The PDK used here is ASAP7 with modified .lib files: the timing, capacitance and power values were changed, while the .lef, .gds and wire RC files are unchanged. All results below are for the modified .lib, and differ from what the original PDK gives.

**src/rtl/instr_fetch_unit.sv**
```systemverilog
// Fetch stage: walks the PC through the synchronous program ROM and assembles 1/2-byte instructions.
// Latency 2 (one-byte) / 4 (two-byte) edges to instr_valid; holds the issued instruction while instr_ready is low.
module instr_fetch_unit #(
  parameter logic [6:0] RESET_PC  = 7'h00,
  parameter int         ROM_DEPTH = 128
) (
  input  logic       clk,
  input  logic       reset,
  output logic [7:0] rom_address,
  input  logic [7:0] rom_data,
  output logic       instr_valid,
  input  logic       instr_ready,
  output logic [7:0] opcode,
  output logic [7:0] operand,
  output logic [6:0] instr_pc,
  output logic       illegal,
  input  logic       redirect_valid,
  input  logic [7:0] redirect_addr
);

  typedef enum logic [2:0] {
    S_REQ_OP,
    S_CAP_OP,
    S_REQ_OPND,
    S_CAP_OPND,
    S_ISSUE
  } state_t;

  state_t     state;
  logic [6:0] pc;
  logic [6:0] pc_inc;
  logic       op_two_byte;
  logic       op_one_byte;
  logic       unused_redirect_msb;

  function automatic logic is_two_byte(input logic [7:0] op);
    return op inside {[8'h86:8'h89], [8'h96:8'h98], [8'h20:8'h28]};
  endfunction

  function automatic logic is_one_byte(input logic [7:0] op);
    return op inside {[8'h42:8'h46], 8'h48, [8'h4A:8'h4F]};
  endfunction

  // The ROM only holds ROM_DEPTH words, so the PC wraps at the last word.
  assign pc_inc      = (int'(pc) == ROM_DEPTH - 1) ? 7'h00 : pc + 7'd1;
  assign op_two_byte = is_two_byte(rom_data);
  assign op_one_byte = is_one_byte(rom_data);

  assign unused_redirect_msb = redirect_addr[7];

  always_ff @(posedge clk or negedge reset) begin
    if (!reset) begin
      state       <= S_REQ_OP;
      pc          <= RESET_PC;
      rom_address <= {1'b0, RESET_PC};
      opcode      <= 8'h00;
      operand     <= 8'h00;
      instr_pc    <= 7'h00;
      instr_valid <= 1'b0;
      illegal     <= 1'b0;
    end else if (redirect_valid) begin
      // A redirect in S_ISSUE with instr_ready still consumes the instruction; only the fetch restarts.
      pc          <= redirect_addr[6:0];
      rom_address <= {1'b0, redirect_addr[6:0]};
      state       <= S_REQ_OP;
      instr_valid <= 1'b0;
    end else begin
      case (state)
        S_REQ_OP: begin
          state <= S_CAP_OP;
        end
        S_CAP_OP: begin
          opcode      <= rom_data;
          instr_pc    <= pc;
          operand     <= 8'h00;
          illegal     <= !(op_two_byte || op_one_byte);
          pc          <= pc_inc;
          rom_address <= {1'b0, pc_inc};
          if (op_two_byte) begin
            state <= S_REQ_OPND;
          end else begin
            state       <= S_ISSUE;
            instr_valid <= 1'b1;
          end
        end
        S_REQ_OPND: begin
          state <= S_CAP_OPND;
        end
        S_CAP_OPND: begin
          operand     <= rom_data;
          pc          <= pc_inc;
          rom_address <= {1'b0, pc_inc};
          state       <= S_ISSUE;
          instr_valid <= 1'b1;
        end
        S_ISSUE: begin
          if (instr_ready) begin
            instr_valid <= 1'b0;
            state       <= S_REQ_OP;
          end
        end
        default: begin
          state       <= S_REQ_OP;
          instr_valid <= 1'b0;
        end
      endcase
    end
  end

endmodule

```
**config.mk**
```make
export PLATFORM = asap7
export DESIGN_NAME = instr_fetch_unit
export DESIGN_NICKNAME = d
export VERILOG_FILES = /design/src/rtl/instr_fetch_unit.sv
export SDC_FILE = /design/constraint.sdc
export NUM_CORES = 1
export LEC_CHECK = 0
export BUFFER_PORTS_ARGS = -buffer_cell BUFx2_ASAP7_75t_R
export CAP_MARGIN = 20
export CORE_AREA = 1 1 6.9 10
export CORNER = TC
export DETAILED_ROUTE_END_ITERATION = 8
export DIE_AREA = 0 0 7.9 11
export HOLD_SLACK_MARGIN = 8.0
export PLACE_DENSITY_LB_ADDON = 0.1
export SLEW_MARGIN = 20
export SYNTH_ARGS = -nofsm -noshare
export SYNTH_HDL_FRONTEND = slang
export SYNTH_SLANG_ARGS = --single-unit
export TC_NLDM_LIB_FILES = /design/modified/asap7sc7p5t_AO_RVT_TT_nldm_211120.lib /design/modified/asap7sc7p5t_INVBUF_RVT_TT_nldm_220122.lib /design/modified/asap7sc7p5t_OA_RVT_TT_nldm_211120.lib /design/modified/asap7sc7p5t_SIMPLE_RVT_TT_nldm_211120.lib /design/modified/asap7sc7p5t_SEQ_RVT_TT_nldm_220123.lib
```
**constraint.sdc**
```tcl
# times in ps, capacitances in fF
create_clock -name clk -period 580 [get_ports clk]
set_clock_uncertainty 5 [all_clocks]
set_input_delay 116 -clock clk [delete_from_list [all_inputs] [get_ports clk]]
set_output_delay 116 -clock clk [all_outputs]
set_load 2 [all_outputs]
```
**asap7_excerpts/config.mk**
```make
# Excerpt of asap7/config.mk
# A value set with ?= is a default, which the design's own settings replace.
export DONT_USE_CELLS          = *x1p*_ASAP7* *xp*_ASAP7*
export DONT_USE_CELLS          += SDF* ICG*
export IO_PLACER_H             ?= M4
export IO_PLACER_V             ?= M5
export PLACE_DENSITY ?= 0.60
export MIN_ROUTING_LAYER       ?= M2
export MIN_CLK_ROUTING_LAYER   ?= M4
export MAX_ROUTING_LAYER       ?= M7
```
**asap7_excerpts/tech.lef**
```lef
# Excerpt of asap7/lef/asap7_tech_1x_201209.lef
LAYER M2
  TYPE ROUTING ;
  DIRECTION HORIZONTAL ;
  WIDTH 0.018 ;
  PITCH 0.045 0.036 ;
END M2
LAYER M3
  TYPE ROUTING ;
  DIRECTION VERTICAL ;
  PITCH 0.036 ;
  WIDTH 0.018 ;
END M3
LAYER M4
  TYPE ROUTING ;
  DIRECTION HORIZONTAL ;
  PITCH 0.048 ;
  WIDTH 0.024 ;
END M4
LAYER M5
  TYPE ROUTING ;
  DIRECTION VERTICAL ;
  PITCH 0.048 ;
  WIDTH 0.024 ;
END M5
LAYER M6
  TYPE ROUTING ;
  DIRECTION HORIZONTAL ;
  PITCH 0.064 ;
  WIDTH 0.032 ;
END M6
LAYER M7
  TYPE ROUTING ;
  DIRECTION VERTICAL ;
  PITCH 0.064 ;
  WIDTH 0.032 ;
  TYPE ROUTING ;
  DIRECTION VERTICAL ;
END M7
# Excerpt of asap7/lef/asap7sc7p5t_28_R_1x_220121a.lef
SITE asap7sc7p5t
  CLASS CORE ;
  SIZE 0.054 BY 0.270 ;
END asap7sc7p5t
```
**asap7_excerpts/setRC.tcl**
```tcl
# Excerpt of asap7/setRC.tcl
# kohm/um and fF/um, for estimates until the routed wires are extracted.
set_layer_rc -layer M2 -resistance 4.62311E-02 -capacitance 1.84542E-01
set_layer_rc -layer M3 -resistance 3.63251E-02 -capacitance 1.53955E-01
set_layer_rc -layer M4 -resistance 2.03083E-02 -capacitance 1.89434E-01
set_layer_rc -layer M5 -resistance 1.93005E-02 -capacitance 1.71593E-01
set_layer_rc -layer M6 -resistance 1.18619E-02 -capacitance 1.76146E-01
set_layer_rc -layer M7 -resistance 1.25311E-02 -capacitance 1.47030E-01
set_wire_rc -signal -resistance 3.23151E-02 -capacitance 1.73323E-01
set_wire_rc -clock -resistance 5.13971E-02 -capacitance 1.44549E-01
```
**asap7_excerpts/modified/cells.lib**
```liberty
/* modified .lib: these are not the original PDK's values */
/* Excerpt of the modified library that the flow read. Cells: for some kinds of gate, the type with
   the most instances after synthesis of run 1. It also covers part of the worst setup path after
   synthesis of run 1. Delay tables are given for some arcs of that path, cut to the rows and
   columns near its slews and loads. Where several tables fit an arc's edges, the slowest sets its
   delay; tables that set no delay on this path are left out. Further tables are examples, with
   their first few index points only. Units and nominal conditions, the same in each file, are given
   once. Other cells, attributes and tables are omitted. */
/* /design/modified/asap7sc7p5t_AO_RVT_TT_nldm_211120.lib (modified) */
library (asap7sc7p5t_AO_RVT_TT_nldm_211120) {
  delay_model : table_lookup;
  capacitive_load_unit (1,ff);
  leakage_power_unit : "1pW";
  time_unit : "1ps";
  voltage_unit : "1V";
  nom_voltage : 0.7;
  lu_table_template (delay_template_7x7_x1) {
    variable_1 : input_net_transition;
    variable_2 : total_output_net_capacitance;
  }
  power_lut_template (power_template_7x7_x1) {
    variable_1 : input_transition_time;
    variable_2 : total_output_net_capacitance;
  }
  cell (AO21x1_ASAP7_75t_R) {
    area : 0.08748;
    leakage_power () {
      value : 67.9465;
    }
    pin (Y) {
      direction : output;
      function : "(A1 * A2) + (B)";
      internal_power () {
        related_pin : "B";
        when : "(!A1 * !A2)";
        rise_power (power_template_7x7_x1) {
          index_1 ("5, 10, 20");
          index_2 ("0.72, 1.44");
          values ( \
            "0.109158, 0.113536", \
            "0.104665, 0.108796", \
            "0.100263, 0.103744" \
          );
        }
      }
    }
    pin (A1) {
      direction : input;
      capacitance : 0.66723;
      rise_capacitance : 0.66723;
      fall_capacitance : 0.656975;
    }
    pin (A2) {
      direction : input;
      capacitance : 0.684024;
      rise_capacitance : 0.684024;
      fall_capacitance : 0.683532;
    }
    pin (B) {
      direction : input;
      capacitance : 0.684884;
      rise_capacitance : 0.677412;
      fall_capacitance : 0.684884;
    }
  }
  cell (AO21x2_ASAP7_75t_R) {
    area : 0.10206;
    pin (Y) {
      direction : output;
      function : "(A1 * A2) + (B)";
      timing () {
        related_pin : "B";
        timing_sense : positive_unate;
        timing_type : combinational;
        when : "(!A1 * A2)";
        cell_rise (delay_template_7x7_x1) {
          index_1 ("10, 20");
          index_2 ("1.44, 2.88");
          values ( \
            "18.1453, 21.5715", \
            "21.5204, 24.9191" \
          );
        }
      }
    }
    pin (A1) {
      direction : input;
      capacitance : 0.667607;
      rise_capacitance : 0.667607;
      fall_capacitance : 0.658519;
    }
    pin (A2) {
      direction : input;
      capacitance : 0.68616;
      rise_capacitance : 0.68616;
      fall_capacitance : 0.685678;
    }
    pin (B) {
      direction : input;
      capacitance : 0.686935;
      rise_capacitance : 0.678247;
      fall_capacitance : 0.686935;
    }
  }
}
/* /design/modified/asap7sc7p5t_INVBUF_RVT_TT_nldm_220122.lib (modified) */
library (asap7sc7p5t_INVBUF_RVT_TT_nldm_211120) {
  lu_table_template (delay_template_7x7_x1) {
    variable_1 : input_net_transition;
    variable_2 : total_output_net_capacitance;
  }
  power_lut_template (power_template_7x7_x1) {
    variable_1 : input_transition_time;
    variable_2 : total_output_net_capacitance;
  }
  cell (BUFx2_ASAP7_75t_R) {
    area : 0.0729;
    leakage_power () {
      value : 58.6632;
    }
    pin (Y) {
      direction : output;
      function : "A";
    }
    pin (A) {
      direction : input;
      capacitance : 0.438109;
      rise_capacitance : 0.438109;
      fall_capacitance : 0.438069;
    }
  }
  cell (BUFx6f_ASAP7_75t_R) {
    area : 0.1458;
    pin (Y) {
      direction : output;
      function : "A";
      timing () {
        related_pin : "A";
        timing_sense : positive_unate;
        timing_type : combinational;
        cell_rise (delay_template_7x7_x1) {
          index_1 ("10, 20, 40");
          index_2 ("2.88, 5.76, 11.52, 23.04");
          values ( \
            "15.2705, 17.5179, 21.4783, 28.8687", \
            "18.3447, 20.5829, 24.527, 31.9107", \
            "22.9806, 25.2874, 29.2747, 36.6954" \
          );
        }
      }
    }
    pin (A) {
      direction : input;
      capacitance : 0.986353;
      rise_capacitance : 0.985386;
      fall_capacitance : 0.986353;
    }
  }
  cell (INVx1_ASAP7_75t_R) {
    area : 0.04374;
    leakage_power () {
      value : 36.8343;
    }
    pin (Y) {
      direction : output;
      function : "!A";
      internal_power () {
        related_pin : "A";
        rise_power (power_template_7x7_x1) {
          index_1 ("5, 10, 20");
          index_2 ("0.72, 1.44");
          values ( \
            "0.155617, 0.159689", \
            "0.148783, 0.152625", \
            "0.146387, 0.148815" \
          );
        }
      }
    }
    pin (A) {
      direction : input;
      capacitance : 0.731515;
      rise_capacitance : 0.731515;
      fall_capacitance : 0.731183;
    }
  }
  cell (INVx8_ASAP7_75t_R) {
    area : 0.1458;
    pin (Y) {
      direction : output;
      function : "!A";
      timing () {
        related_pin : "A";
        timing_sense : negative_unate;
        timing_type : combinational;
        cell_rise (delay_template_7x7_x1) {
          index_1 ("10, 20, 40");
          index_2 ("5.76, 11.52");
          values ( \
            "8.91412, 11.9827", \
            "11.7286, 15.6963", \
            "15.7205, 21.0526" \
          );
        }
      }
    }
    pin (A) {
      direction : input;
      capacitance : 5.44047;
      rise_capacitance : 5.44047;
      fall_capacitance : 5.43729;
    }
  }
}
/* /design/modified/asap7sc7p5t_OA_RVT_TT_nldm_211120.lib (modified) */
library (asap7sc7p5t_OA_RVT_TT_nldm_211120) {
  lu_table_template (delay_template_7x7_x1) {
    variable_1 : input_net_transition;
    variable_2 : total_output_net_capacitance;
  }
  cell (OA21x2_ASAP7_75t_R) {
    area : 0.10206;
    leakage_power () {
      value : 112.028;
    }
    pin (Y) {
      direction : output;
      function : "(A1 * B) + (A2 * B)";
      timing () {
        related_pin : "A1";
        timing_sense : positive_unate;
        timing_type : combinational;
        cell_rise (delay_template_7x7_x1) {
          index_1 ("5, 10");
          index_2 ("1.44, 2.88, 5.76");
          values ( \
            "13.4623, 15.8161, 19.9015", \
            "14.433, 16.7852, 20.8655" \
          );
        }
      }
    }
    pin (A1) {
      direction : input;
      capacitance : 0.52695;
      rise_capacitance : 0.519788;
      fall_capacitance : 0.52695;
    }
    pin (A2) {
      direction : input;
      capacitance : 0.555646;
      rise_capacitance : 0.554728;
      fall_capacitance : 0.555646;
    }
    pin (B) {
      direction : input;
      capacitance : 0.544021;
      rise_capacitance : 0.544021;
      fall_capacitance : 0.536855;
    }
  }
}
/* /design/modified/asap7sc7p5t_SIMPLE_RVT_TT_nldm_211120.lib (modified) */
library (asap7sc7p5t_SIMPLE_RVT_TT_nldm_211120) {
  lu_table_template (delay_template_7x7_x1) {
    variable_1 : input_net_transition;
    variable_2 : total_output_net_capacitance;
  }
  cell (AND3x1_ASAP7_75t_R) {
    area : 0.08748;
    leakage_power () {
      value : 40.304;
    }
    pin (Y) {
      direction : output;
      function : "(A * B * C)";
    }
    pin (A) {
      direction : input;
      capacitance : 0.483599;
      rise_capacitance : 0.483064;
      fall_capacitance : 0.483599;
    }
    pin (B) {
      direction : input;
      capacitance : 0.453472;
      rise_capacitance : 0.453472;
      fall_capacitance : 0.443703;
    }
    pin (C) {
      direction : input;
      capacitance : 0.452878;
      rise_capacitance : 0.452878;
      fall_capacitance : 0.442207;
    }
  }
  cell (AND3x4_ASAP7_75t_R) {
    area : 0.20412;
    pin (Y) {
      direction : output;
      function : "(A * B * C)";
      timing () {
        related_pin : "C";
        timing_sense : positive_unate;
        timing_type : combinational;
        cell_rise (delay_template_7x7_x1) {
          index_1 ("10, 20");
          index_2 ("2.88, 5.76, 11.52");
          values ( \
            "32.7014, 37.4428, 45.3053", \
            "34.9579, 39.6822, 47.5476" \
          );
        }
      }
    }
    pin (A) {
      direction : input;
      capacitance : 0.815827;
      rise_capacitance : 0.814666;
      fall_capacitance : 0.815827;
    }
    pin (B) {
      direction : input;
      capacitance : 0.781331;
      rise_capacitance : 0.781331;
      fall_capacitance : 0.751425;
    }
    pin (C) {
      direction : input;
      capacitance : 0.807529;
      rise_capacitance : 0.807529;
      fall_capacitance : 0.776754;
    }
  }
  cell (NAND2x2_ASAP7_75t_R) {
    area : 0.1458;
    leakage_power () {
      value : 127.73;
    }
    pin (Y) {
      direction : output;
      function : "(!A) + (!B)";
      timing () {
        related_pin : "A";
        timing_sense : negative_unate;
        timing_type : combinational;
        cell_rise (delay_template_7x7_x1) {
          index_1 ("5, 10");
          index_2 ("1.44, 2.88");
          values ( \
            "11.9573, 15.4792", \
            "13.9217, 17.3956" \
          );
        }
      }
    }
    pin (A) {
      direction : input;
      capacitance : 1.57608;
      rise_capacitance : 1.57608;
      fall_capacitance : 1.51498;
    }
    pin (B) {
      direction : input;
      capacitance : 1.67241;
      rise_capacitance : 1.67127;
      fall_capacitance : 1.67241;
    }
  }
  cell (NOR2x1_ASAP7_75t_R) {
    area : 0.08748;
    leakage_power () {
      value : 39.3901;
    }
    pin (Y) {
      direction : output;
      function : "(!A * !B)";
      timing () {
        related_pin : "A";
        timing_sense : negative_unate;
        timing_type : combinational;
        cell_rise (delay_template_7x7_x1) {
          index_1 ("5, 10");
          index_2 ("0.72, 1.44");
          values ( \
            "8.54645, 11.13", \
            "9.93105, 12.535" \
          );
        }
      }
    }
    pin (A) {
      direction : input;
      capacitance : 0.911238;
      rise_capacitance : 0.877006;
      fall_capacitance : 0.911238;
    }
    pin (B) {
      direction : input;
      capacitance : 0.925634;
      rise_capacitance : 0.925634;
      fall_capacitance : 0.923386;
    }
  }
  cell (OR3x1_ASAP7_75t_R) {
    area : 0.08748;
    leakage_power () {
      value : 71.1263;
    }
    pin (Y) {
      direction : output;
      function : "(A) + (B) + (C)";
      timing () {
        related_pin : "A";
        timing_sense : positive_unate;
        timing_type : combinational;
        cell_rise (delay_template_7x7_x1) {
          index_1 ("5, 10, 20");
          index_2 ("0.72, 1.44");
          values ( \
            "10.3777, 12.7647", \
            "11.6847, 14.0672", \
            "13.9272, 16.3155" \
          );
        }
      }
    }
    pin (A) {
      direction : input;
      capacitance : 0.609254;
      rise_capacitance : 0.609254;
      fall_capacitance : 0.607094;
    }
    pin (B) {
      direction : input;
      capacitance : 0.569654;
      rise_capacitance : 0.557995;
      fall_capacitance : 0.569654;
    }
    pin (C) {
      direction : input;
      capacitance : 0.569948;
      rise_capacitance : 0.557202;
      fall_capacitance : 0.569948;
    }
  }
  cell (TIEHIx1_ASAP7_75t_R) {
    area : 0.04374;
    leakage_power () {
      value : 0.350733;
    }
    pin (H) {
      direction : output;
      function : "1";
    }
  }
  cell (XNOR2x2_ASAP7_75t_R) {
    area : 0.16038;
    leakage_power () {
      value : 189.23;
    }
    pin (Y) {
      direction : output;
      function : "(A * B) + (!A * !B)";
      timing () {
        related_pin : "A";
        timing_sense : positive_unate;
        timing_type : combinational;
        when : "B";
        cell_rise (delay_template_7x7_x1) {
          index_1 ("5, 10, 20");
          index_2 ("1.44, 2.88, 5.76");
          values ( \
            "26.1426, 30.5545, 38.1312", \
            "27.521, 31.9323, 39.5105", \
            "30.2048, 34.6016, 42.1516" \
          );
        }
      }
    }
    pin (A) {
      direction : input;
      capacitance : 0.972655;
      rise_capacitance : 0.968393;
      fall_capacitance : 0.972655;
    }
    pin (B) {
      direction : input;
      capacitance : 0.940348;
      rise_capacitance : 0.940348;
      fall_capacitance : 0.83577;
    }
  }
}
/* /design/modified/asap7sc7p5t_SEQ_RVT_TT_nldm_220123.lib (modified) */
library (asap7sc7p5t_SEQ_RVT_TT_nldm_220123) {
  lu_table_template (delay_template_7x7) {
    variable_1 : input_net_transition;
    variable_2 : total_output_net_capacitance;
  }
  power_lut_template (passive_power_template_7x1) {
    variable_1 : input_transition_time;
  }
  cell (DFFASRHQNx1_ASAP7_75t_R) {
    area : 0.37908;
    leakage_power () {
      value : 164.476;
    }
    pin (QN) {
      direction : output;
      function : "IQN";
      timing () {
        related_pin : "CLK";
        timing_sense : non_unate;
        timing_type : rising_edge;
        cell_rise (delay_template_7x7) {
          index_1 ("5, 10");
          index_2 ("0.72, 1.44, 2.88");
          values ( \
            "40.0031, 44.0486, 50.7012", \
            "41.3483, 45.3926, 52.0497" \
          );
        }
      }
    }
    pin (CLK) {
      direction : input;
      capacitance : 0.374948;
      rise_capacitance : 0.374948;
      fall_capacitance : 0.373488;
      internal_power () {
        when : "(!D * !RESETN * !SETN * !QN)";
        rise_power (passive_power_template_7x1) {
          index_1 ("5, 10");
          values ( \
            "0.232302, 0.229774" \
          );
        }
      }
    }
    pin (D) {
      direction : input;
      capacitance : 0.45496;
      rise_capacitance : 0.45496;
      fall_capacitance : 0.452592;
    }
    pin (RESETN) {
      direction : input;
      capacitance : 0.59923;
      rise_capacitance : 0.59923;
      fall_capacitance : 0.597232;
    }
    pin (SETN) {
      direction : input;
      capacitance : 0.874355;
      rise_capacitance : 0.872564;
      fall_capacitance : 0.874355;
    }
    ff (IQN,IQNN) {
      clear : "!SETN";
      clocked_on : "CLK";
      next_state : "!D";
      preset : "!RESETN";
    }
  }
}
```
Results with the modified .lib:
* Use of the excerpt's cells after synthesis of run 1
** Instances and area
- INVx1 :: number 38, area 1.662 µm²
- DFFASRHQNx1 :: number 35, area 13.268 µm²
- AO21x1 :: number 20, area 1.750 µm²
- AND3x1 :: number 18, area 1.575 µm²
- AO21x2 :: number 12, area 1.225 µm²
- OA21x2 :: number 8, area 0.816 µm²
- OR3x1 :: number 6, area 0.525 µm²
- BUFx2 :: number 5, area 0.364 µm²
- XNOR2x2 :: number 3, area 0.481 µm²
- BUFx6f :: number 3, area 0.437 µm²
- NAND2x2 :: number 2, area 0.292 µm²
- NOR2x1 :: number 2, area 0.175 µm²
- AND3x4 :: number 1, area 0.204 µm²
- INVx8 :: number 1, area 0.146 µm²
- TIEHIx1 :: number 1, area 0.044 µm²
- types not in the excerpt (19) :: number 33, area 3.951 µm²
- all cells :: number 188, area 26.915 µm²

* Worst setup path after synthesis of run 1, arc by arc
No wires, ideal clock.
** Start of the path
- Kind :: input-to-reg
- Input arrival :: 116.0 ps
** Arcs
- BUFx12f :: arc A -> Y, edge in and out fall -> fall, slew at the input 0.0 ps, load 9.73 fF, arc delay 14.9 ps, arrival at the output 130.9 ps
- INVx8 :: arc A -> Y, edge in and out fall -> rise, slew at the input 10.3 ps, load 5.85 fF, arc delay 9.0 ps, arrival at the output 139.9 ps
- AND3x4 :: arc C -> Y, edge in and out rise -> rise, slew at the input 10.1 ps, load 5.81 fF, arc delay 37.5 ps, arrival at the output 177.5 ps
- BUFx6f :: arc A -> Y, edge in and out rise -> rise, slew at the input 23.5 ps, load 6.38 fF, arc delay 21.8 ps, arrival at the output 199.3 ps
- AND3x1 :: arc C -> Y, edge in and out rise -> rise, slew at the input 13.0 ps, load 0.68 fF, arc delay 27.5 ps, arrival at the output 226.8 ps
- AO21x2 :: arc B -> Y, edge in and out rise -> rise, slew at the input 15.0 ps, load 0.45 fF, arc delay 17.5 ps, arrival at the output 244.3 ps
** End of the path
- Data arrival time :: 244.3 ps
- Required time :: 560.3 ps
- Path slack :: 316.0 ps

Results with the modified .lib:
==> results.sh, run 1 <==
export IMPL_finalSetupViolCount=0
export IMPL_dr_pass1_iters=2
export IMPL_core_area_sq_um=51.96
export IMPL_yosysUniqueCellTypes=34
export IMPL_overflow=0
export IMPL_diodes=0
export IMPL_routed_top_layer="M5"
export IMPL_cts_setup_buffers=0
export IMPL_place_gp_congestion=0.5463
export IMPL_timing_rr_end="instr_valid$_DFFE_PN0P_"
export IMPL_min_to="instr_valid$_DFFE_PN0P_"
export IMPL_setup_tns_ps=0
export IMPL_initial_utilization=0.5180
export IMPL_cts_htree_levels=2
export IMPL_routedWlPerCell_um=1.522
export IMPL_fin_cells=335
export IMPL_worstPathMaxFanout=25
export IMPL_hp_class="reg -> reg"
export IMPL_max_freq_ghz=3.349
export IMPL_nets=288
export IMPL_routed_via_density=5.576
export IMPL_cp_arrival_ps=324
export IMPL_synth_avg_cell_area_sq_um=0.1432
export IMPL_dp_cells=327
export IMPL_wl_m2_um=171
export IMPL_powerDensity_mw_per_mm2=5836
export IMPL_synth_warnings=1
export IMPL_die_area_sq_um=86.90
export IMPL_r2r_worst_path_cells=4
export IMPL_post_route_period_util=0.5149
export IMPL_wl_m3_um=268
export IMPL_final_cell_mix="BUFx2, INVx1, DFFASRHQNx1, TIEHIx1, AO21x1"
export IMPL_cts_buffers=5
export IMPL_vias=1868
export IMPL_crit_required_ps=605
export IMPL_r2r_start="state[1]$_DFFE_PN0P_"
export IMPL_holdBufCountCts=0
export IMPL_hold_path_startpoint="instr_valid$_DFFE_PN0P_"
export IMPL_status="completed"
export IMPL_slew_viol_final=0
export IMPL_final_common_cell="BUFx2"
export IMPL_die_w_um=7.900
export IMPL_synth_cell_area_sq_um=26.92
export IMPL_whs_path_depth=1
export IMPL_cp_end_kind="register"
export IMPL_drtAntennaViolNets=0
export IMPL_max_slew_margin=0.5974
export IMPL_cap_viol_max_count=0
export IMPL_grtUsageTotal=0.07883
export IMPL_ir_drop_uv=2674
export IMPL_final_util=0.6425
export IMPL_hold_ws_ps=46.48
export IMPL_rsz0062_at_grt="no"
export IMPL_drive_gt1_frac=0.3680
export IMPL_r2r_slack_ps=301
export IMPL_finalCriticalPeriod_ps=298.6
export IMPL_die_h_um=11
export IMPL_final_hold_violation_count=0
export IMPL_grt_pass1_wl_um=863
export IMPL_synthCells=188
export IMPL_first_global_vias=1964
export IMPL_ctsResizeCount=0
export IMPL_clock_sinks=35
export IMPL_ys_seq_area_frac=0.4930
export IMPL_wl_m4_um=47
export IMPL_routed_wl_um=510
export IMPL_areaGrowthSynthToFinish_pct=24.05
export IMPL_dp_hpwl_um=374.2
export IMPL_crit_type="in -> reg"
export IMPL_worst_setup_path_start_kind="input pin"
export IMPL_rows=33
export IMPL_clk_pin_slew_ps=26
export IMPL_tightest_slew_ps=128.8
export IMPL_first_iter_violations=28
export IMPL_yosys_register_bits=35
export IMPL_drc=0
export IMPL_clock_latency_ps=45
export IMPL_cts_root_buf="BUFx2"
export IMPL_cts_tree="done"
export IMPL_grt_max_degree=36
export IMPL_cellLeakagePower_uw=0.01186
export IMPL_pin_count=53
export IMPL_clk_path_buf_depth=2
export IMPL_io_buffers=50
-- metrics by stage --
| stage | total power [uW] | worst slack [ps] | cell area [sq um] |
|---|---|---|---|
| floorplan | 123.6 | 316.0 | 28.40 |
| global placement | 146.5 | 239.3 | 32.67 |
| detailed placement | 146.9 | 238.5 | 32.67 |
| CTS | 196.1 | 286.4 | 33.39 |
| global route | 202.1 | 277.3 | 33.39 |
| finish | 194.9 | 281.4 | 33.39 |
-- layer usage --
metal	vias to the layer above	GRT usage
M5	0	0.02958
M3	92	0.1665
M1	727	-
M7	-	0
M6	0	0
M4	33	0.03522
M2	1016	0.1545
-- cells by family (layout without fill, tap and decap cells) --
kind of cell,Yosys count,after routing,synth area share
buffers and inverters,51,98,0.1192
AND/OR/NAND/NOR,43,43,0.1555
XOR/XNOR,5,5,0.03088
flip-flops,35,35,0.4930
other,2,36,0.003250
AO/OA/AOI/OAI,52,52,0.1983
-- final cells by class --
type	count	area, sq um
multi-input combinational	100	10.35
fill	319	18.57
clock buffer	8	0.7144
tap	66	1.925
tie	36	1.575
inverter	40	1.910
timing repair buffer	50	3.645
sequential	35	13.27
-- synthesized netlist by cell type --
cell type | number | area [sq um]
BUFx4f | 1 | 0.1166
AOI21x1 | 1 | 0.1166
AO22x2 | 1 | 0.1458
AND2x2 | 6 | 0.5249
XNOR2x1 | 2 | 0.3499
AO32x1 | 1 | 0.1166
AO221x1 | 1 | 0.1458
OA21x2 | 8 | 0.8165
OR4x1 | 2 | 0.2041
TIELOx1 | 1 | 0.04374
DFFASRHQNx1 | 35 | 13.27
BUFx6f | 3 | 0.4374
NAND2x1 | 2 | 0.1750
INVx5 | 1 | 0.1021
AO21x2 | 12 | 1.225
AO21x1 | 20 | 1.750
NOR2x1 | 2 | 0.1750
OR3x1 | 6 | 0.5249
INVx8 | 1 | 0.1458
AND3x4 | 1 | 0.2041
XNOR2x2 | 3 | 0.4811
BUFx2 | 5 | 0.3645
OA211x2 | 2 | 0.2333
AND4x1 | 1 | 0.1021
AO221x2 | 2 | 0.3208
OAI21x1 | 4 | 0.4666
BUFx12f | 1 | 0.2624
TIEHIx1 | 1 | 0.04374
OR5x1 | 1 | 0.1166
AND2x4 | 2 | 0.2916
BUFx5 | 1 | 0.1166
INVx1 | 38 | 1.662
NAND2x2 | 2 | 0.2916
AND3x1 | 18 | 1.575
-- flip-flops by register name, indices dropped and copies added (netlist names) --
| register | count |
|---|---|
| illegal | 1 |
| rom_address | 7 |
| instr_pc | 7 |
| instr_valid | 1 |
| opcode | 8 |
| state | 3 |
| operand | 8 |
-- worst max-delay path: stages --
cell     delay [ps]
BUFx2            33
INVx8            15
AND3x4           51
NAND2x2          55
AO22x2           43
-- report_power, final --
| group | total (uW) | internal, uW | leakage (uW) | switching, uW |
|---|---|---|---|---|
| Combinational | 75.7 | 42.8 | 0.00821 | 32.8 |
| Clock | 49.9 | 30.0 | 0.000337 | 19.9 |
| Sequential | 69.3 | 62.9 | 0.00331 | 6.37 |
| Total | 195 | 136 | 0.0119 | 59.1 |
-- worst max-delay path by stage --
stage / depth (start not counted) / endpoint / startpoint / slack (ps)
2_1_floorplan: 6 / operand[7]$_DFFE_PN0P_ / redirect_valid / 316
3_3_place_gp: 5 / illegal$_DFFE_PN0P_ / redirect_valid / 239
3_5_place_dp: 5 / illegal$_DFFE_PN0P_ / redirect_valid / 239
4_1_cts: 5 / illegal$_DFFE_PN0P_ / redirect_valid / 286
5_1_grt: 5 / illegal$_DFFE_PN0P_ / redirect_valid / 277
6_report: 5 / illegal$_DFFE_PN0P_ / redirect_valid / 281
Power figures use the tool's default switching activity.
==> run 2, diff against run 1 <==
Settings changed: CORE_AREA 1 1 6.9 10 to 1 1 7.2 10.4, DIE_AREA 0 0 7.9 11 to 0 0 8.2 11.4.
Clock period 580 ps to 262 ps, I/O delays scaled along.
Results with the modified .lib:
==> run 2 against run 1 <==
Routed wire length up 2.0%. Final cell count is 1.2% higher. Register-to-register slack got worse by 280 ps. Worst setup slack lost 260 ps. Critical path depth down 2. Combinational power is 120% higher. Via count up 1.7%. Worst hold slack worse by 23 ps. Critical endpoint unchanged.
==> results.sh, run 2 (synthesis results as in run 1) <==
export IMPL_routed_wl_um=520
export IMPL_place_gp_congestion=0.5215
export IMPL_vias=1899
export IMPL_crit_required_ps=289
export IMPL_startpoint="state[2]$_DFFE_PN0P_"
export IMPL_crit_end="illegal$_DFFE_PN0P_"
export IMPL_worst_setup_path_start_kind="register"
export IMPL_max_freq_ghz=4.136
export IMPL_cp_end_kind="register"
export IMPL_pin_count=53
export IMPL_wl_m3_um=284
export IMPL_drc=0
export IMPL_clock_sinks=35
export IMPL_dp_hpwl_um=389.2
export IMPL_routedWlPerCell_um=1.534
export IMPL_cts_tree="done"
export IMPL_nets=291
export IMPL_r2r_slack_ps=20
export IMPL_reg_largest_list="opcode (8), operand (8)"
export IMPL_finalCriticalPeriod_ps=241.8
export IMPL_crit_type="reg -> reg"
export IMPL_clock_latency_ps=44
export IMPL_post_place_ws_ps=9.926
export IMPL_setup_tns_ps=0
export IMPL_grt_pass1_wl_um=844
export IMPL_io_buffers=50
export IMPL_cp_num_buf_inv=0
export IMPL_cp_arrival_ps=269
export IMPL_holdBufCountCts=0
export IMPL_cts_buffers=5
export IMPL_first_iter_violations=22
export IMPL_cellLeakagePower_uw=0.01202
export IMPL_cts_htree_levels=2
export IMPL_finalSetupViolCount=0
export IMPL_grtUsageTotal=0.07110
export IMPL_final_area_sq_um=33.61
export IMPL_overflow=0
export IMPL_p_clk_frac=0.238
export IMPL_powerDensity_mw_per_mm2=12560
export IMPL_num_fill_cells=346
export IMPL_hold_ws_ps=23.02
export IMPL_r2r_worst_path_cells=3
export IMPL_post_route_period_util=0.9229
export IMPL_cp_slowest_stage_delay_ps=69
export IMPL_ctsResizeCount=0
export IMPL_status="completed"
export IMPL_combPwrFrac=0.400
export IMPL_diodes=0
export IMPL_cap_viol_max_count=0
export IMPL_final_common_cell="BUFx2"
export IMPL_cp_depth=3
export IMPL_ir_drop_uv=2837
export IMPL_tightest_slew_ps=119.3
export IMPL_die_area_sq_um=93.48
export IMPL_p_sw_frac=0.3099
export IMPL_power_switching_uw=130.8
export IMPL_grt_max_degree=36
export IMPL_path_cells="AND3x4, NAND2x2, AO22x2"
export IMPL_final_hold_violation_count=0
export IMPL_die_h_um=11.40
export IMPL_r2r_start="state[2]$_DFFE_PN0P_"
export IMPL_slew_viol_final=0
export IMPL_clk_path_buf_depth=2
export IMPL_max_slew_margin=0.6272
export IMPL_rsz0062_at_grt="no"
export IMPL_place_area_sq_um=32.99
export IMPL_drive_gt1_frac=0.3690
export IMPL_dr_pass1_iters=2
export IMPL_die_w_um=8.200
export IMPL_p_seq_frac=0.362
export IMPL_final_setup_worst_slack_ps=20.20
export IMPL_slowest_stage="DFFASRHQNx1"
export IMPL_finalPower_uw=422.2
export IMPL_drtAntennaViolNets=0
export IMPL_hp_class="in -> reg"
export IMPL_cts_setup_buffers=0
export IMPL_wl_m2_um=167
export IMPL_routed_via_density=5.602
export IMPL_timing_rr_end="illegal$_DFFE_PN0P_"
export IMPL_clk_pin_slew_ps=26
export IMPL_initial_utilization=0.4763
export IMPL_rows=34
export IMPL_crit_family="simple AND/OR/NAND/NOR gates"
export IMPL_core_area_sq_um=56.51
export IMPL_cts_root_buf="BUFx2"
export IMPL_wl_m4_um=43
export IMPL_areaGrowthSynthToFinish_pct=24.86
export IMPL_internal_power_uw=291.3
export IMPL_first_global_vias=1875
export IMPL_worstPathMaxFanout=21
export IMPL_final_cell_mix="BUFx2, INVx1, DFFASRHQNx1, TIEHIx1, AO21x1"
[run 2: cell types whose count changed in the layout (fill, tap and decap cells not counted)]
| cell | previous run | this run |
|---|---|---|
| INVx1 | 38 | 39 |
| BUFx2 | 57 | 55 |
| BUFx3 | 0 | 3 |
[run 2: routing by layer]
layer  vias to the layer above  share of wire  track usage
M1                         732              -            -
M2                        1028           0.32       0.1312
M3                         105           0.55       0.1596
M4                          34          0.083      0.02568
M5                           0          0.048      0.02913
M6                           0              0            0
M7                           -              0            0
[run 2: metrics by stage]
stage / util / cells
4_1_cts: 0.5947 / 339
6_report: 0.5947 / 339
3_3_place_gp: 0.5838 / 332
5_1_grt: 0.5947 / 339
2_1_floorplan: - / 222
3_5_place_dp: 0.5838 / 332
[run 2: area by class of cell]
cell class,instances,area (sq um),area share
flip-flops and latches,35,13.27,0.3948
multi-input cells,100,10.35,0.3080
repair buffers,53,3.907,0.1163
well taps,68,1.983,0.05900
inverters,40,1.910,0.05683
tie cells,36,1.575,0.04685
clock buffers,6,0.5686,0.01692
clock inverters,1,0.04374,0.001302
[run 2: how the worst min path moves through the flow]
| stage | slack, ps | from | depth (start not counted) | end |
|---|---|---|---|---|
| finish | 23 | rom_data[7] | 2 | opcode[7]$_DFFE_PN0P_ |
| global route | 19 | redirect_addr[1] | 2 | rom_address[1]$_DFFE_PN0P_ |
| CTS | 22 | redirect_addr[1] | 2 | rom_address[1]$_DFFE_PN0P_ |
| detailed placement | 50 | instr_valid$_DFFE_PN0P_ | 1 | instr_valid$_DFFE_PN0P_ |
| global placement | 51 | instr_valid$_DFFE_PN0P_ | 1 | instr_valid$_DFFE_PN0P_ |
| floorplan | 31 | reset | 0 | illegal$_DFFE_PN0P_ |
[run 2: worst reg2reg max path, stage by stage, from the launching register on]
cell	delay, ps
DFFASRHQNx1	69
AND3x4	58
NAND2x2	56
AO22x2	42
[run 2: power by group through the flow]
stage	clock, uW	combinational (uW)	sequential, uW
floorplan	0	119	154
global placement	0	170	156
detailed placement	0	170	157
CTS	101	171	153
global route	105	178	155
finish	100	169	153
==> run 3, diff against run 2 <==
Settings changed: MAX_ROUTING_LAYER from default to M5.
Results with the modified .lib:
==> run 3 against run 2 <==
Routed wire length is 1.2% higher. Sequential power hardly changed. Clock-buffer cell count stayed put. Total power is 4.2% lower. Register-to-register slack hardly changed. First-iteration DRC count is 100% higher.
==> results.sh, run 3 (synthesis results as in run 1) <==
export IMPL_worst_setup_path_start_kind="register"
export IMPL_combPwrFrac=0.418
export IMPL_crit_family="simple AND/OR/NAND/NOR gates"
export IMPL_routed_via_density=5.685
export IMPL_cts_buffers=5
export IMPL_first_iter_violations=44
export IMPL_p_clk_frac=0.203
export IMPL_routedWlPerCell_um=1.547
export IMPL_cp_end_kind="register"
export IMPL_dp_hpwl_um=388.3
export IMPL_crit_type="reg -> reg"
export IMPL_vias=1933
export IMPL_tightest_slew_ps=118.0
export IMPL_clk_pin_slew_ps=27
export IMPL_drtAntennaViolNets=0
export IMPL_routed_wl_um=526
export IMPL_clock_sinks=35
export IMPL_pin_count=53
export IMPL_slowest_stage="DFFASRHQNx1"
export IMPL_cp_slowest_stage_delay_ps=69
export IMPL_dr_pass1_iters=2
export IMPL_core_area_sq_um=56.51
export IMPL_place_area_sq_um=32.99
export IMPL_cellLeakagePower_uw=0.01193
export IMPL_diodes=0
export IMPL_final_cell_mix="BUFx2, INVx1, DFFASRHQNx1, TIEHIx1, AO21x1"
export IMPL_setup_tns_ps=0
export IMPL_clk_path_buf_depth=2
export IMPL_grt_pass1_wl_um=858
export IMPL_path_cells="AND3x4, NAND2x2, AO22x2"
export IMPL_rows=34
export IMPL_post_route_period_util=0.9212
export IMPL_cap_viol_max_count=0
export IMPL_place_gp_congestion=0.5469
export IMPL_cts_setup_buffers=0
export IMPL_p_seq_frac=0.379
export IMPL_final_common_cell="BUFx2"
export IMPL_cts_tree="done"
export IMPL_ir_drop_uv=2145
export IMPL_grt_max_degree=36
export IMPL_hp_class="in -> reg"
export IMPL_internal_power_uw=273.3
export IMPL_power_switching_uw=131.1
export IMPL_final_hold_violation_count=0
export IMPL_overflow=0
export IMPL_die_h_um=11.40
export IMPL_cts_root_buf="BUFx2"
export IMPL_status="completed"
export IMPL_crit_required_ps=288
export IMPL_worstPathMaxFanout=21
export IMPL_clock_latency_ps=45
export IMPL_final_area_sq_um=33.52
export IMPL_cp_num_buf_inv=0
export IMPL_finalSetupViolCount=0
export IMPL_p_sw_frac=0.3242
export IMPL_nets=291
export IMPL_rsz0062_at_grt="no"
export IMPL_die_w_um=8.200
export IMPL_cp_arrival_ps=267
export IMPL_areaGrowthSynthToFinish_pct=24.54
export IMPL_finalCriticalPeriod_ps=241.3
export IMPL_max_freq_ghz=4.143
export IMPL_powerDensity_mw_per_mm2=12060
export IMPL_ctsResizeCount=0
export IMPL_io_buffers=50
export IMPL_grtUsageTotal=0.09481
export IMPL_slew_viol_final=0
export IMPL_holdBufCountCts=0
export IMPL_initial_utilization=0.4763
export IMPL_first_global_vias=1871
export IMPL_max_slew_margin=0.6311
export IMPL_drive_gt1_frac=0.3676
export IMPL_reg_largest_list="opcode (8), operand (8)"
export IMPL_cts_htree_levels=2
export IMPL_die_area_sq_um=93.48
export IMPL_drc=0
run 3: cell count changes in the layout (fill, tap and decap cells not counted), sizes merged:
cell / before / now
INV: 41 / 42
run 3: area by class of cell:
cell class | count | area [sq um]
well taps | 68 | 1.983
flip-flops and latches | 35 | 13.27
repair buffers | 53 | 3.907
tie cells | 36 | 1.575
multi-input cells | 100 | 10.35
clock buffers | 6 | 0.4374
fillers | 359 | 22.99
clock inverters | 2 | 0.08748
inverters | 40 | 1.910
run 3: stage by stage:
step	hold slack (ps)	total power [uW]	setup slack [ps]	util	cells
3_5_place_dp	49.94	326.7	8.651	0.5838	332
2_1_floorplan	30.89	273.6	61.62	-	222
4_1_cts	21.80	407.8	19.96	0.5931	340
6_report	22.69	404.3	20.66	0.5931	340
3_3_place_gp	50.51	325.8	8.322	0.5838	332
5_1_grt	19.43	420.0	10.59	0.5931	340
run 3: worst reg2reg max path: cells and delay by family, from the launching register on:
family           cells  stage delay (ps)
AO/OA/AOI/OAI        1               42
AND/OR/NAND/NOR      2              111
flip-flops           1               69
run 3: power groups by stage:
stage,clock [uW],sequential (uW),combinational (uW)
6_report,82.2,153,169
5_1_grt,87.7,155,177
4_1_cts,83.8,153,171
3_5_place_dp,0,157,170
3_3_place_gp,0,156,170
2_1_floorplan,0,154,119
run 3: path summary, 6_finish.rpt:
kind	start	to	slack, ps	cells after the start
setup / recovery	state[2]$_DFFE_PN0P_	illegal$_DFFE_PN0P_	21	3
hold / removal	redirect_addr[1]	rom_address[1]$_DFFE_PN0P_	23	2
setup reg to reg	state[2]$_DFFE_PN0P_	illegal$_DFFE_PN0P_	21	3
hold reg to reg	instr_valid$_DFFE_PN0P_	instr_valid$_DFFE_PN0P_	49	1
max in group asynchronous	reset	opcode[5]$_DFFE_PN0P_	203	1
min in group asynchronous	reset	instr_pc[6]$_DFFE_PN0P_	25	1
run 3: routing by layer:
metal  wire length (um)  track usage  up-vias
M7                    0            -        -
M4                   28      0.01992       35
M1                    -            -      734
M6                    0            -        0
M5                   24      0.02868        0
M2                  182       0.1430     1071
M3                  289       0.1609       93
